`config.mk`:
```
export PLATFORM = ihp-sg13g2
export DESIGN_NAME = fifo_access_ctrl
export DESIGN_NICKNAME = d
export VERILOG_FILES = /design/src/rtl/fifo_access_ctrl.sv
export SDC_FILE = /design/constraint.sdc
export NUM_CORES = 1
export LEC_CHECK = 0
export ABC_AREA = 1
export BUFFER_PORTS_ARGS = -buffer_cell sg13g2_buf_4
export CAP_MARGIN = 20
export CORE_AREA = 22 22 101 104
export CTS_CLUSTER_DIAMETER = 80
export DETAILED_ROUTE_END_ITERATION = 10
export DIE_AREA = 0 0 123 126
export PLACE_DENSITY = 0.74
export SETUP_SLACK_MARGIN = 0.02
export SYNTH_ARGS = -nofsm -noshare
export SYNTH_HDL_FRONTEND = slang
export SYNTH_SLANG_ARGS = --single-unit
```
`constraint.sdc`:
```
create_clock -name clk -period 1.85 [get_ports clk]
set_input_delay 0.185 -clock clk [delete_from_list [all_inputs] [get_ports clk]]
set_output_delay 0.185 -clock clk [all_outputs]
set_load 0.005 [all_outputs]
```
`src/rtl/fifo_access_ctrl.sv`:
```
// Arbitrated access controller for a flag-less FIFO_buffer: round-robin producer writes,
// single-consumer read strobes, and occupancy tracking so the FIFO never over/underflows.

module fifo_access_lane #(
    parameter int DATA_W = 8
) (
    input  logic              sel,
    input  logic [DATA_W-1:0] din,
    output logic [DATA_W-1:0] dout
);
    assign dout = sel ? din : '0;
endmodule

module fifo_access_ctrl #(
    parameter int N_REQ  = 4,
    parameter int DATA_W = 8,
    parameter int DEPTH  = 16,
    parameter int RD_LAT = 1,
    localparam int CW    = $clog2(DEPTH + 1),
    localparam int PW    = (N_REQ > 1) ? $clog2(N_REQ) : 1
) (
    input  logic                    clk,
    input  logic                    rst,
    input  logic [N_REQ-1:0]        req,
    input  logic [N_REQ*DATA_W-1:0] wdata,
    output logic [N_REQ-1:0]        gnt,
    output logic                    fifo_wr,
    output logic [DATA_W-1:0]       fifo_din,
    input  logic                    rd_req,
    output logic                    rd_ack,
    output logic                    fifo_rd,
    output logic                    rd_valid,
    output logic [CW-1:0]           count,
    output logic                    full,
    output logic                    empty
);
    logic [PW-1:0]                  rr_ptr;
    logic [PW-1:0]                  sel_idx;
    logic [PW-1:0]                  nxt_ptr;
    logic [PW-1:0]                  idx;
    logic                           found;
    logic                           wr_ok;
    logic [N_REQ-1:0][DATA_W-1:0]   lane_dat;
    logic [DATA_W-1:0]              sel_dat;
    logic [RD_LAT:0]                vld_pipe;

    assign wr_ok = (count < CW'(DEPTH));

    // Search starts at rr_ptr so the most recently served producer goes last.
    always_comb begin
        gnt     = '0;
        sel_idx = '0;
        found   = 1'b0;
        idx     = '0;
        for (int k = 0; k < N_REQ; k++) begin
            idx = PW'((int'(rr_ptr) + k) % N_REQ);
            if (!found && req[idx]) begin
                found        = 1'b1;
                gnt[idx]     = 1'b1;
                sel_idx      = idx;
            end
        end
        if (!rst || !wr_ok)
            gnt = '0;
    end

    for (genvar i = 0; i < N_REQ; i++) begin : g_lane
        fifo_access_lane #(.DATA_W(DATA_W)) u_lane (
            .sel  (gnt[i]),
            .din  (wdata[i*DATA_W +: DATA_W]),
            .dout (lane_dat[i])
        );
    end

    always_comb begin
        sel_dat = '0;
        for (int k = 0; k < N_REQ; k++)
            sel_dat = sel_dat | lane_dat[k];
    end

    assign nxt_ptr = (sel_idx == PW'(N_REQ - 1)) ? '0 : sel_idx + 1'b1;

    // Both sides look at the pre-edge count, so a same-cycle read never frees room for a write.
    assign rd_ack = rst & rd_req & (count != '0);
    assign full   = (count == CW'(DEPTH));
    assign empty  = (count == '0);

    // vld_pipe[0] is the read strobe itself; the tail marks Data_out valid.
    assign fifo_rd  = vld_pipe[0];
    assign rd_valid = vld_pipe[RD_LAT];

    always_ff @(posedge clk) begin
        if (!rst) begin
            fifo_wr  <= 1'b0;
            fifo_din <= '0;
            rr_ptr   <= '0;
            count    <= '0;
            vld_pipe <= '0;
        end else begin
            fifo_wr  <= |gnt;
            if (|gnt) begin
                fifo_din <= sel_dat;
                rr_ptr   <= nxt_ptr;
            end
            vld_pipe <= {vld_pipe[RD_LAT-1:0], rd_ack};
            count    <= count + CW'(|gnt) - CW'(rd_ack);
        end
    end

    always_ff @(posedge clk) begin
        if (rst) begin
            assert ($onehot0(gnt));
            assert ((gnt & ~req) == '0);
            assert (count <= CW'(DEPTH));
        end
    end
endmodule

```
[Word-level counts from Yosys, hierarchy flattened]
Cells that the tools add are included.
Cells by class
  add/subtract/negate cells: 6
  order comparisons: 9
  eq/ne operators: 2
  multiplexer cells: 33
  bitwise logic cells: 8
  reduce and logical (&&, ||, !) cells: 16
Operators by type and width (count)
  2-to-1 mux 8 bit: 4
  bitwise OR 8 bit: 3
  2-to-1 mux 4 bit: 5
  less-than comparator 2 x 3 -> 1 bit (second input constant): 4
  bitwise OR 4 bit: 3
  2-to-1 mux 1 bit: 11
  2-to-1 mux 2 bit: 5
  binary-select mux 1 bit (select 2 bit): 4
  demux 1 bit (select 2 bit): 4
  >= comparator 2 x 1 -> 1 bit (second input constant): 4
  logical AND 1 bit: 7
  adder 5 x 1 -> 5 bit: 1
  == test 5 bit (second input constant): 1
  logical NOT 1 bit: 5
  logical NOT 5 bit: 1
  less-than comparator 5 bit (second input constant): 1
  nonzero test 5 bit: 1
  subtractor 5 x 1 -> 5 bit: 1
  adder 2 x 1 -> 2 bit (second input constant): 2
  adder 2 bit (second input constant): 2
  OR reduction 4 bit: 1
  AND 1 bit: 2
  == test 2 bit (second input constant): 1
  logical OR 1 bit: 1
Word-level totals
  register bits after elaboration: 18
  input bits: 39
  output and inout port bits: 23
  logic and storage cells: 79

[Longest topological paths before layout]
Gate-level depths: netlist (run 1).
  depth in word-level cells: 17
  mapped depth: 20

[Cells and area by module]
A second synthesis (run 1) with hierarchy kept.
Unflattened totals
  cells, all modules: 231
  area total of the unflattened synthesis: 2636.3 um2
Modules (own cells, without submodules)
  fifo_access_ctrl: instances 1, cells each 167, area each 2215.4 um2
  fifo_access_lane: instances 4, cells each 16, area each 105.2 um2

[Worst setup path after synthesis (run 1)]
Ideal clock, no wire load.
  path type: register to register
  start point: reg rr_ptr[0]
  end point: reg count[4]
  data arrival time: 1.420 ns
  slack: 0.303 ns
  stages on the path, launching flop included: 20
  path buffers: 1
  period minus slack after synthesis: 1.547 ns
  path through: dfrbpq_1 -> buf_8 -> nand2_2 -> nand2_1 -> nand2_1 -> nand2_2 -> inv_1 -> nand2_1 -> nor2b_1 -> nor2b_1 -> nand3_1 -> nand2_2 -> nand2_2 -> nor3_1 -> nand2_1 -> nand2_2 -> nand2_2 -> nand2_1 -> nand3_1 -> a21oi_1
Between the ends
  word-level cells in the longest chain between the ends: 16
  elaborated cells on any way between the ends: 51
  those cells by class: add/sub (5); order compare (8); mux (24); bitwise (3); reduce/logical (11)
RTL lines
  from (decl): RTL line 37  | logic [PW-1:0] rr_ptr;
  from (signal assigned): RTL line 103  | rr_ptr <= nxt_ptr;
  parallel branches: the longest is 11 deep, another holds less-than comparator 2 x 3 -> 1 bit
  2-to-1 mux 4 bit *: RTL line 57  | if (!found && req[idx]) begin
  2-to-1 mux 4 bit *: RTL line 63  | if (!rst || !wr_ok)
  OR reduction 4 bit *: RTL line 106  | count <= count + CW'(|gnt) - CW'(rd_ack);
  adder 5 x 1 -> 5 bit *: RTL line 106
  subtractor 5 x 1 -> 5 bit *: RTL line 106
  to (signal assigned): RTL line 106
  to (decl): RTL line 33  | output logic [CW-1:0] count,
Every way passes the cells marked *. The select of a mux whose other input is x is not followed.
A chain may end at the register's enable or synchronous reset.

[Worst setup path in the final report (run 1)]
Same ends and word-level chain as after synthesis.

==> results of run 1 <==
==> stage by stage <==
step,hold slack [ns],std cells,utilization,setup TNS [ns]
finish,0.1539,283,0.5752,0
global route,0.1572,283,0.5752,-0.2339
CTS,0.1483,271,0.5511,0
detailed placement,0.2700,264,0.5375,0
global placement,0.2632,264,0.5375,0
floorplan,0.2561,203,-,0
==> cell type report <==
cell class / count / share of cell area
multi-input combinational: 142 / 0.3730
timing repair buffer: 81 / 0.2928
sequential: 18 / 0.2463
tie: 18 / 0.03635
inverter: 17 / 0.02827
clock buffer: 5 / 0.02019
clock inverter: 2 / 0.003029
==> sequential cells by signal, summed over array words and instances, names as in the netlist <==
| register | cells |
|---|---|
| vld_pipe | 2 |
| rr_ptr | 2 |
| count | 5 |
| fifo_din | 8 |
| fifo_wr | 1 |
==> per-layer routing <==
layer | wire length [um] | global-route usage | vias to the layer above
Metal1 | - | - | 805
Metal2 | 3383 | 0.1370 | 628
Metal3 | 2821 | 0.08916 | 40
Metal4 | 151 | 0 | 0
Metal5 | 0 | 0 | -
==> logic make-up after synthesis <==
logic type,count (synthesis),share of synthesized area
simple gates,106,0.3789
compound gates,32,0.1447
buf+inv,25,0.07852
flops,18,0.3705
xor+xnor,4,0.02439
other cells,1,0.003049
==> synth_stat cells (all sizes together) <==
| master | number |
|---|---|
| a21o | 5 |
| a21oi | 14 |
| a221oi | 4 |
| a22oi | 8 |
| and2 | 5 |
| buf | 8 |
| dfrbpq | 18 |
| inv | 17 |
| nand2 | 48 |
| nand3 | 19 |
| nand3b | 2 |
| nor2 | 17 |
| nor2b | 11 |
| nor3 | 4 |
| o21ai | 1 |
| tiehi | 1 |
| xnor2 | 2 |
| xor2 | 2 |
==> final timing paths <==
| path | startpoint | endpoint | slack (ns) | cells after the start |
|---|---|---|---|---|
| min | rst | vld_pipe[1] | 0.15 | 3 |
| max reg2reg | rr_ptr[0] | count[4] | 0.09 | 19 |
| max | rr_ptr[0] | count[4] | 0.09 | 19 |
| min reg2reg | vld_pipe[0] | vld_pipe[1] | 0.28 | 2 |
==> worst reg2reg max path, delay by kind of cell, from the launching register on <==
family	cells	stage delay (ns)
simple gates	16	1.12
flops	1	0.23
buf+inv	2	0.20
compound gates	1	0.08
==> timing repair <==
action                     4_1_cts  5_1_grt
pin swaps                        0       12
hold buffers                     0        0
gates resized for setup          1       15
setup endpoints to repair        1       14
setup buffers                    0       12
==> power groups by stage <==
stage                     Sequential, mW  Combinational, mW  Clock (mW)
after floorplan                    0.805              0.649           0
after global placement             0.831               1.05           0
after detailed placement           0.835               1.04           0
after CTS                          0.830               1.05       0.204
after global routing               0.841               1.27       0.224
final                              0.828               1.14       0.198
==> reports/metrics.csv, run 1 <==
metric,value,unit
status,"complete, no violations",
Hold WC Path Type,in -> reg,
Synth warnings,1,
flip-flop and latch count after synthesis,18,
pins over their fanout limit,0,
Net Sw Frac,0.3485,
routed via count,1473,
Worst-Skew Late Latency,0.19,ns
Post-DP HPWL,5.171,mm
number of CTS-inserted buffers,5,
Nets,322,
Placed Area,3358,um2
Root Buffer,buf_4,
Critical Path Max Stage Delay,0.23,ns
Initial Util,0.3810,
DR DRC count,0,
PortBufs,61,
vias in the first global route,1482,
worst-path cell chain,buf_8 -> nand2_1 -> nand2_1 -> nand2_1 -> nand2_2 -> nor2_2 -> nand3_1 -> buf_1 -> nand3_1 -> nand2_2 -> nand2_2 -> nor2_2 -> nor2b_2 -> nor2_2 -> nor2b_2 -> nand2_2 -> nand2_2 -> nand3_1 -> a21oi_1,
share of cells above drive strength 1,0.3463,
Slew @ Worst Pin,0.2139,ns
Crit Path Category,reg -> reg,
CP top delay family,simple AND/OR/NAND/NOR gates,
H-tree levels,2,
Net Sw Power,0.7548,mW
critical path endpoint category,flip-flop,
max-slew violations,0,
Area contributors post-synth,"dfrbpq_1 (37%), nand2_1 (12%), nand3_1 (7.2%)",
Fillers,357,
CTS Buffer Depth,2,
Pint,1.411,mW
Layout Skew,0.003734,ns
drt via density,5.205,
die width,123,um
Static Leakage,189.4,nW
antenna-violating nets left,0,
Wirelength per Cell,22.46,um
CTS clock-pin slew for the worst setup and hold paths,0.04,ns
final hold vios,0,
grt ovf,0,
post-synth top area share,0.3705,
largest net degree at the start of global routing,9,
Gate Count Post-Synth,186,
CP Data Required Time,1.91,ns
DRT iter0 DRCs,66,
setup violators final,0,
DIE HEIGHT,126,um
antenna violations before repair,0,
Comb pwr share,0.526,
Finished Cell Area,3594,um2
pwr/cell area,602.6,nW/um2
part of the power in the clock network,0.091,
period utilization,0.9517,
top-level I/O count,62,
Reg area,885.4,um2
full die area,15500,um2
# Taps,0,
"Seq/Total Area, Yosys",0.3705,
CTS tree,done,
max-cap viol count,0,
post-synthesis area per instance,12.80,um2
Final min period,1.761,ns
Worst Path Max Fanout,6,
buffers and inverters on the worst path,2,
first-pass GRT wire length,9.396,mm
clock sink count,18,
Peak VDD IR,4.648,mV
Startpoint Class,flip-flop,
Reg power frac,0.382,
"area leader, netlist",dfrbpq_1,
Syn-to-layout area delta,50.99,%
mapped cell area,2380,um2
slowest CP cell,dfrbpq_2,
distinct cell type count after synthesis,23,
final worst slack,0.08944,ns
"commonest non-fill, non-tap cell in the layout",buf_4,
number of inserted diodes,0,
most frequent cells in the layout,"buf_4 (66), nand2_1 (33), nand3_1 (19), tiehi (18)",
Total GRT Usage,0.05493,
pre-CTS WS,0.04690,ns
CP arrival,1.82,ns
final WL,6.355,mm
Design Power,2.166,mW
Slew headroom,0.9147,
iteration count of the initial detailed-routing pass,4,
multi-input logic area,1341,um2
RSZ-0062 raised after global routing,yes,
# rows,21,
Most common cell on crit path,nand2_2,
Placer Congestion,0.5912,
Core ar.,6249,um2
FMAX,0.5680,GHz
(Power assumes the default switching activity.)
==> run 2: changes to the inputs <==
--- a/config.mk
+++ b/config.mk
@@ -8,11 +8,12 @@
 export ABC_AREA = 1
 export BUFFER_PORTS_ARGS = -buffer_cell sg13g2_buf_4
 export CAP_MARGIN = 20
-export CORE_AREA = 22 22 101 104
+export CORE_AREA = 22 22 105 100
 export CTS_CLUSTER_DIAMETER = 80
 export DETAILED_ROUTE_END_ITERATION = 10
-export DIE_AREA = 0 0 123 126
-export PLACE_DENSITY = 0.74
+export DIE_AREA = 0 0 127 122
+export HOLD_SLACK_MARGIN = 0.06
+export PLACE_DENSITY = 0.75
 export SETUP_SLACK_MARGIN = 0.02
 export SYNTH_ARGS = -nofsm -noshare
 export SYNTH_HDL_FRONTEND = slang
==> constraint.sdc (replaced) <==
create_clock -name clk -period 1.8 [get_ports clk]
set_input_delay 0.18 -clock clk [delete_from_list [all_inputs] [get_ports clk]]
set_output_delay 0.18 -clock clk [all_outputs]
set_load 0.005 [all_outputs]
==> reports/metrics.csv, run 2 (synthesized netlist as in run 1, its figures left out) <==
metric,value,unit,change
final WL,6.379,mm,+0.38%
Worst-Skew Late Latency,0.19,ns,about the same
grt ovf,0,,unchanged
Net Sw Frac,0.3491,,+0.0005319
critical hold path startpoint,rst,,
Most common cell on crit path,nand3_1,,
Post-CTS Hold Fix Bufs,0,,unchanged
Wirelength per Cell,22.46,um,about the same
max-slew violations,0,,unchanged
setup violators final,0,,unchanged
reg2reg setup slack,0.02,ns,-0.07 ns
GR Util Metal2,0.1315,,-0.005516
vias in the first global route,1492,,+0.67%
Hold WC Path Type,in -> reg,,
Total GRT Usage,0.05543,,+0.0004915
FMAX,0.5632,GHz,-0.85%
R2R Path Start,rr_ptr[0],,
pwr/cell area,619.3,nW/um2,+2.8%
FF-to-FF path depth,19,,unchanged
Nets,323,,+0.31%
Slew @ Worst Pin,0.2003,ns,-0.01365 ns
final hold vios,0,,unchanged
max reg flops,8,,unchanged
final worst slack,0.02443,ns,-0.06501 ns
H-tree levels,2,,unchanged
Core ar.,6242,um2,-0.12%
worst-path cell chain,buf_8 -> nand2_2 -> inv_2 -> nor2_2 -> nand2_2 -> nand2_2 -> nor2_2 -> nand3_1 -> nand3_1 -> nand3_1 -> nand2_2 -> nor2_2 -> nor2b_2 -> nor2_2 -> nor2b_2 -> nand3_1 -> nand3_1 -> nand2_1 -> nor2_1,,
status,"complete, no violations",,
Critical Path Max Stage Delay,0.22,ns,about the same
part of the power in the clock network,0.089,,-0.002
CP Data Required Time,1.87,ns,-0.04 ns
antenna-violating nets left,0,,unchanged
Post-DP HPWL,5.175,mm,about the same
Placer Congestion,0.5859,,-0.90%
DRT iter0 DRCs,43,,-35%
Syn-to-layout area delta,52.13,%,
Initial Util,0.3814,,+0.0004430
critical path endpoint category,flip-flop,,
Reg power frac,0.378,,-0.004
RSZ-0062 raised after global routing,yes,,
Crit Path Category,reg -> reg,,
routed via count,1457,,-1.1%
period utilization,0.9864,,+0.03478
die width,127,um,+3.3%
drt via density,5.130,,-1.4%
DR DRC count,0,,unchanged
max-cap viol count,0,,unchanged
Worst Path Max Fanout,6,,unchanged
iteration count of the initial detailed-routing pass,4,,unchanged
Root Buffer,buf_4,,
share of cells above drive strength 1,0.3592,,+0.01287
CP arrival,1.85,ns,+0.03 ns
pre-CTS WS,0.03672,ns,-0.01018 ns
largest net degree at the start of global routing,9,,unchanged
GR peak layer,Metal2,,
clock sink count,18,,unchanged
Final min period,1.776,ns,+0.01501 ns
biggest regs,"fifo_din: 8 flops, count: 5 flops",,
CTS Buffer Depth,2,,unchanged
top-level I/O count,62,,unchanged
PortBufs,61,,unchanged
Pint,1.460,mW,+3.5%
antenna violations before repair,0,,unchanged
Static Leakage,186.6,nW,-1.5%
Startpoint Class,flip-flop,,
Peak VDD IR,5.245,mV,+13%
"commonest non-fill, non-tap cell in the layout",buf_4,,
Hold EP,vld_pipe[1],,
pins over their fanout limit,0,,unchanged
Metal3 usage,0.09502,,+0.005853
full die area,15490,um2,about the same
Net Sw Power,0.7829,mW,+3.7%
most frequent cells in the layout,"buf_4 (68), nand2_1 (34), nand3_1 (19), tiehi (18)",,
DIE HEIGHT,122,um,-3.2%
Slew headroom,0.9201,,+0.005446
R2R Path End,count[3],,
Fillers,372,,+4.2%
slowest CP cell,dfrbpq_2,,
GR Util Metal4,0,,unchanged
number of CTS-inserted buffers,5,,unchanged
worst hold path depth,3,,unchanged
# rows,20,,-4.8%
first-pass GRT wire length,9.338,mm,-0.62%
CTS clock-pin slew for the worst setup and hold paths,0.04,ns,about the same
Comb pwr share,0.533,,+0.007
Design Power,2.243,mW,+3.6%
Layout Skew,0.005138,ns,+0.001404 ns
CTS tree,done,,
# Taps,0,,unchanged
register with the most flip-flops,fifo_din,,
number of inserted diodes,0,,unchanged
## run 2: final cells by class
cell class                      instances  area [um2]  area share
Tie cell                               18       130.6     0.03607
Inverter                               17       107.1     0.02956
Multi-Input combinational cell        142        1343      0.3707
Clock buffer                            5       72.58     0.02004
Timing Repair Buffer                   82        1072      0.2961
Clock inverter                          2       10.89    0.003006
Sequential cell                        18       885.4      0.2445
## run 2: power by group through the flow
stage / clock network, mW / logic [mW] / registers [mW]
2_1_floorplan: 0 / 0.667 / 0.827
3_3_place_gp: 0 / 1.09 / 0.848
3_5_place_dp: 0 / 1.10 / 0.854
4_1_cts: 0.205 / 1.11 / 0.849
5_1_grt: 0.222 / 1.32 / 0.862
6_report: 0.200 / 1.19 / 0.849
## run 2: metal layers
layer   wire, um  vias to the layer above
Metal5         0                        -
Metal1         -                      806
Metal3      2927                       13
Metal2      3397                      638
Metal4        54                        0
## run 2: worst max-delay path: cells and delay by family (launching register included)
| kind | cells | cell delay, ns |
|---|---|---|
| buffers and inverters | 2 | 0.14 |
| flip-flops | 1 | 0.22 |
| AND/OR/NAND/NOR | 17 | 1.29 |
## run 2: what timing repair did
item                       in CTS  in global routing
pin swaps                       0                  6
setup buffers                   0                 11
gates cloned                    0                  0
gates resized for setup         2                 16
setup endpoints to repair       2                 18
## run 2: worst max path at each step
stage,from,end,cells after the start
floorplan,rr_ptr[0],count[4],19
global placement,rr_ptr[0],count[3],19
detailed placement,rr_ptr[0],count[3],19
CTS,rr_ptr[1],gnt[1],12
global route,rr_ptr[0],count[4],19
finish,rr_ptr[0],count[3],19
## run 2: per-stage QoR
stage	util	cells	hold WS (ns)	cell area, um2	TNS (ns)
after floorplan	-	203	0.2561	2504	0
after global placement	0.5451	266	0.2627	3402	0
after detailed placement	0.5451	266	0.2806	3402	0
after CTS	0.5590	273	0.1630	3489	0
after global routing	0.5802	284	0.1572	3622	-0.6918
final	0.5802	284	0.1647	3622	0
==> run 3: changes to the inputs <==
--- a/config.mk
+++ b/config.mk
@@ -5,15 +5,14 @@
 export SDC_FILE = /design/constraint.sdc
 export NUM_CORES = 1
 export LEC_CHECK = 0
-export ABC_AREA = 1
 export BUFFER_PORTS_ARGS = -buffer_cell sg13g2_buf_4
 export CAP_MARGIN = 20
-export CORE_AREA = 22 22 105 100
+export CORE_AREA = 22 22 99 95
 export CTS_CLUSTER_DIAMETER = 80
 export DETAILED_ROUTE_END_ITERATION = 10
-export DIE_AREA = 0 0 127 122
+export DIE_AREA = 0 0 121 117
 export HOLD_SLACK_MARGIN = 0.06
-export PLACE_DENSITY = 0.75
+export PLACE_DENSITY = 0.77
 export SETUP_SLACK_MARGIN = 0.02
 export SYNTH_ARGS = -nofsm -noshare
 export SYNTH_HDL_FRONTEND = slang
==> reports/metrics.csv, run 3 <==
metric,value,unit,change
status,"complete, no violations",,
final WL,5.611,mm,-12%
final hold vios,0,,unchanged
largest net degree at the start of global routing,9,,unchanged
mapped cell area,2065,um2,-13%
antenna-violating nets left,0,,unchanged
Static Leakage,168.0,nW,-10%
Hold WC Path Type,in -> reg,,
CTS Buffer Depth,2,,unchanged
DIE HEIGHT,117,um,-4.1%
Nets,257,,-20%
Total GRT Usage,0.05717,,+0.001747
most frequent cells in the layout,"buf_4 (66), dfrbpq_1 (18), tiehi (18), o21ai_1 (15), a22oi_1 (13)",,
pre-CTS WS,0.5265,ns,+0.4898 ns
antenna violations before repair,0,,unchanged
number of inserted diodes,0,,unchanged
vias in the first global route,1311,,-12%
setup TNS,0,ns,unchanged
Net Sw Power,0.2411,mW,-69%
period utilization,0.7307,,-0.2557
# rows,19,,-5.0%
Post-DP HPWL,4.807,mm,-7.1%
routed wl Metal4,117,um,+120%
Post-Place Cells,211,,-21%
setup violators final,0,,unchanged
Gate Count Post-Synth,132,,-29%
routed via count,1232,,-15%
RSZ-0062 raised after global routing,no,,
Worst Path Max Fanout,8,,+2
Syn-to-layout area delta,50.97,%,
Pint,0.8582,mW,-41%
CTS tree,done,,
Synth warnings,1,,unchanged
post-synthesis area per instance,15.64,um2,+22%
Post-synth top flop,dfrbpq_1,,
grt ovf,0,,unchanged
number of CTS-inserted buffers,5,,unchanged
post_cts resized,0,,-2
post-synth top area share,0.4272,,+0.05669
first-pass GRT wire length,8.661,mm,-7.2%
Initial Util,0.3743,,-0.007053
Core ar.,5516,um2,-12%
max-slew violations,0,,unchanged
Area contributors post-synth,"dfrbpq_1 (43%), a221oi_1 (7.7%), a22oi_1 (6.8%)",,
CP Data Required Time,1.62,ns,-0.25 ns
Comb pwr share,0.251,,-0.282
H-tree levels,2,,unchanged
distinct cell type count after synthesis,33,,+43%
most common cell in the netlist,dfrbpq_1,,
biggest regs,"fifo_din: 8 flops, count: 5 flops",,
drt via density,5.651,,+10%
DR DRC count,0,,unchanged
Wirelength per Cell,25.74,um,+15%
"commonest non-fill, non-tap cell in the layout",buf_4,,
"Seq/Total Area, Yosys",0.4272,,+0.05669
Post-CTS Hold Fix Bufs,0,,unchanged
Commonest cells post-synth,"dfrbpq_1 (18), o21ai_1 (15), a22oi_1 (13), a21oi_1 (11), a221oi_1 (11)",,
register with the most flip-flops,fifo_din,,
flip-flop and latch count after synthesis,18,,unchanged
share of cells above drive strength 1,0.3349,,-0.02429
max reg flops,8,,unchanged
die width,121,um,-4.7%
part of the power in the clock network,0.181,,+0.092
Reg power frac,0.567,,+0.189
Metal3 Wirelength,2.931,mm,+0.14%
PortBufs,61,,unchanged
Slew headroom,0.9156,,-0.004506
Peak VDD IR,3.204,mV,-39%
clock sink count,18,,unchanged
wl on Metal2,2.563,mm,-25%
pwr/cell area,352.7,nW/um2,-43%
Root Buffer,buf_4,,
max-cap viol count,0,,unchanged
final worst slack,0.4847,ns,+0.4602 ns
DRT iter0 DRCs,85,,+98%
Final min period,1.315,ns,-0.4602 ns
FMAX,0.7603,GHz,+35%
iteration count of the initial detailed-routing pass,4,,unchanged
Layout Cells excl Fill,218,,-23%
Placer Congestion,0.6025,,+2.8%
pins over their fanout limit,0,,unchanged
top-level I/O count,62,,unchanged
Net Sw Frac,0.2193,,-0.1297
postcts setup bufs,0,,unchanged
critical path endpoint category,output pin,,
Startpoint Class,flip-flop,,
Worst-Skew Late Latency,0.19,ns,about the same
CP arrival,1.14,ns,-0.71 ns
"area leader, netlist",dfrbpq_1,,
full die area,14160,um2,-8.6%
CTS clock-pin slew for the worst setup and hold paths,0.04,ns,about the same
Crit Path Category,reg -> out,,
Slew @ Worst Pin,0.2116,ns,+0.01130 ns
# Taps,0,,unchanged
Layout Skew,0.005223,ns,+0.00008567 ns
run 3: cell count changes in the layout (fill, tap and decap cells not counted), moves of 6 or more:
cell	change
a221oi_1	+7
nand2_2	-13
o21ai_1	+14
nor2_1	-6
nand3_1	-17
nand2_1	-31
run 3: layout make-up:
cell class | instances | area (um2)
Clock inverter | 2 | 10.89
Multi-Input combinational cell | 96 | 1016
Clock buffer | 5 | 72.58
Sequential cell | 18 | 881.8
Inverter | 7 | 39.92
Fill cell | 335 | 2399
Tie cell | 18 | 130.6
Timing Repair Buffer | 72 | 965.3
run 3: kinds of logic after synthesis:
logic type,count (synthesis),synth area share
AO/OA/AOI/OAI,52,0.2731
XOR/XNOR,4,0.02813
buffers and inverters,17,0.07735
flip-flops,18,0.4272
multiplexers,1,0.008789
other,1,0.003516
AND/OR/NAND/NOR,39,0.1819
run 3: power by group through the flow:
| stage | combinational, mW | clock [mW] | sequential, mW |
|---|---|---|---|
| 6_report | 0.277 | 0.199 | 0.624 |
| 5_1_grt | 0.306 | 0.223 | 0.627 |
| 4_1_cts | 0.281 | 0.203 | 0.624 |
| 3_5_place_dp | 0.279 | 0 | 0.630 |
| 3_3_place_gp | 0.275 | 0 | 0.630 |
| 2_1_floorplan | 0.133 | 0 | 0.623 |
run 3: metal layers:
| layer | vias up | global-route usage | share of wire |
|---|---|---|---|
| Metal4 | 0 | 0 | 0.021 |
| Metal2 | 556 | 0.1267 | 0.46 |
| Metal5 | - | 0 | 0 |
| Metal1 | 652 | - | - |
| Metal3 | 24 | 0.1040 | 0.52 |
run 3: final timing paths:
path / startpoint / end / slack (ns) / depth (start not counted)
worst max-delay path: rr_ptr[1] / gnt[0] / 0.48 / 6
worst min-delay path: rst / vld_pipe[1] / 0.16 / 2
worst max register to register: rr_ptr[1] / fifo_din[6] / 0.56 / 7
worst min register to register: vld_pipe[0] / vld_pipe[1] / 0.28 / 1
run 3: worst max-delay path, cell delays in order, from the launching register on:
cell and delay (ns):
dfrbpq_1 0.22, buf_1 0.16, nor2b_1 0.14, a221oi_1 0.10
nor2b_2 0.10, and2_2 0.14, buf_4 0.09
run 3: stage by stage:
step,utilization,instance area (um2),hold WS [ns],power (mW)
CTS,0.5651,3117,0.1642,1.108
finish,0.5651,3117,0.1644,1.099
global route,0.5651,3117,0.1551,1.157
global placement,0.5500,3034,0.2730,0.9051
detailed placement,0.5500,3034,0.2754,0.9091
floorplan,-,2188,0.2680,0.7565
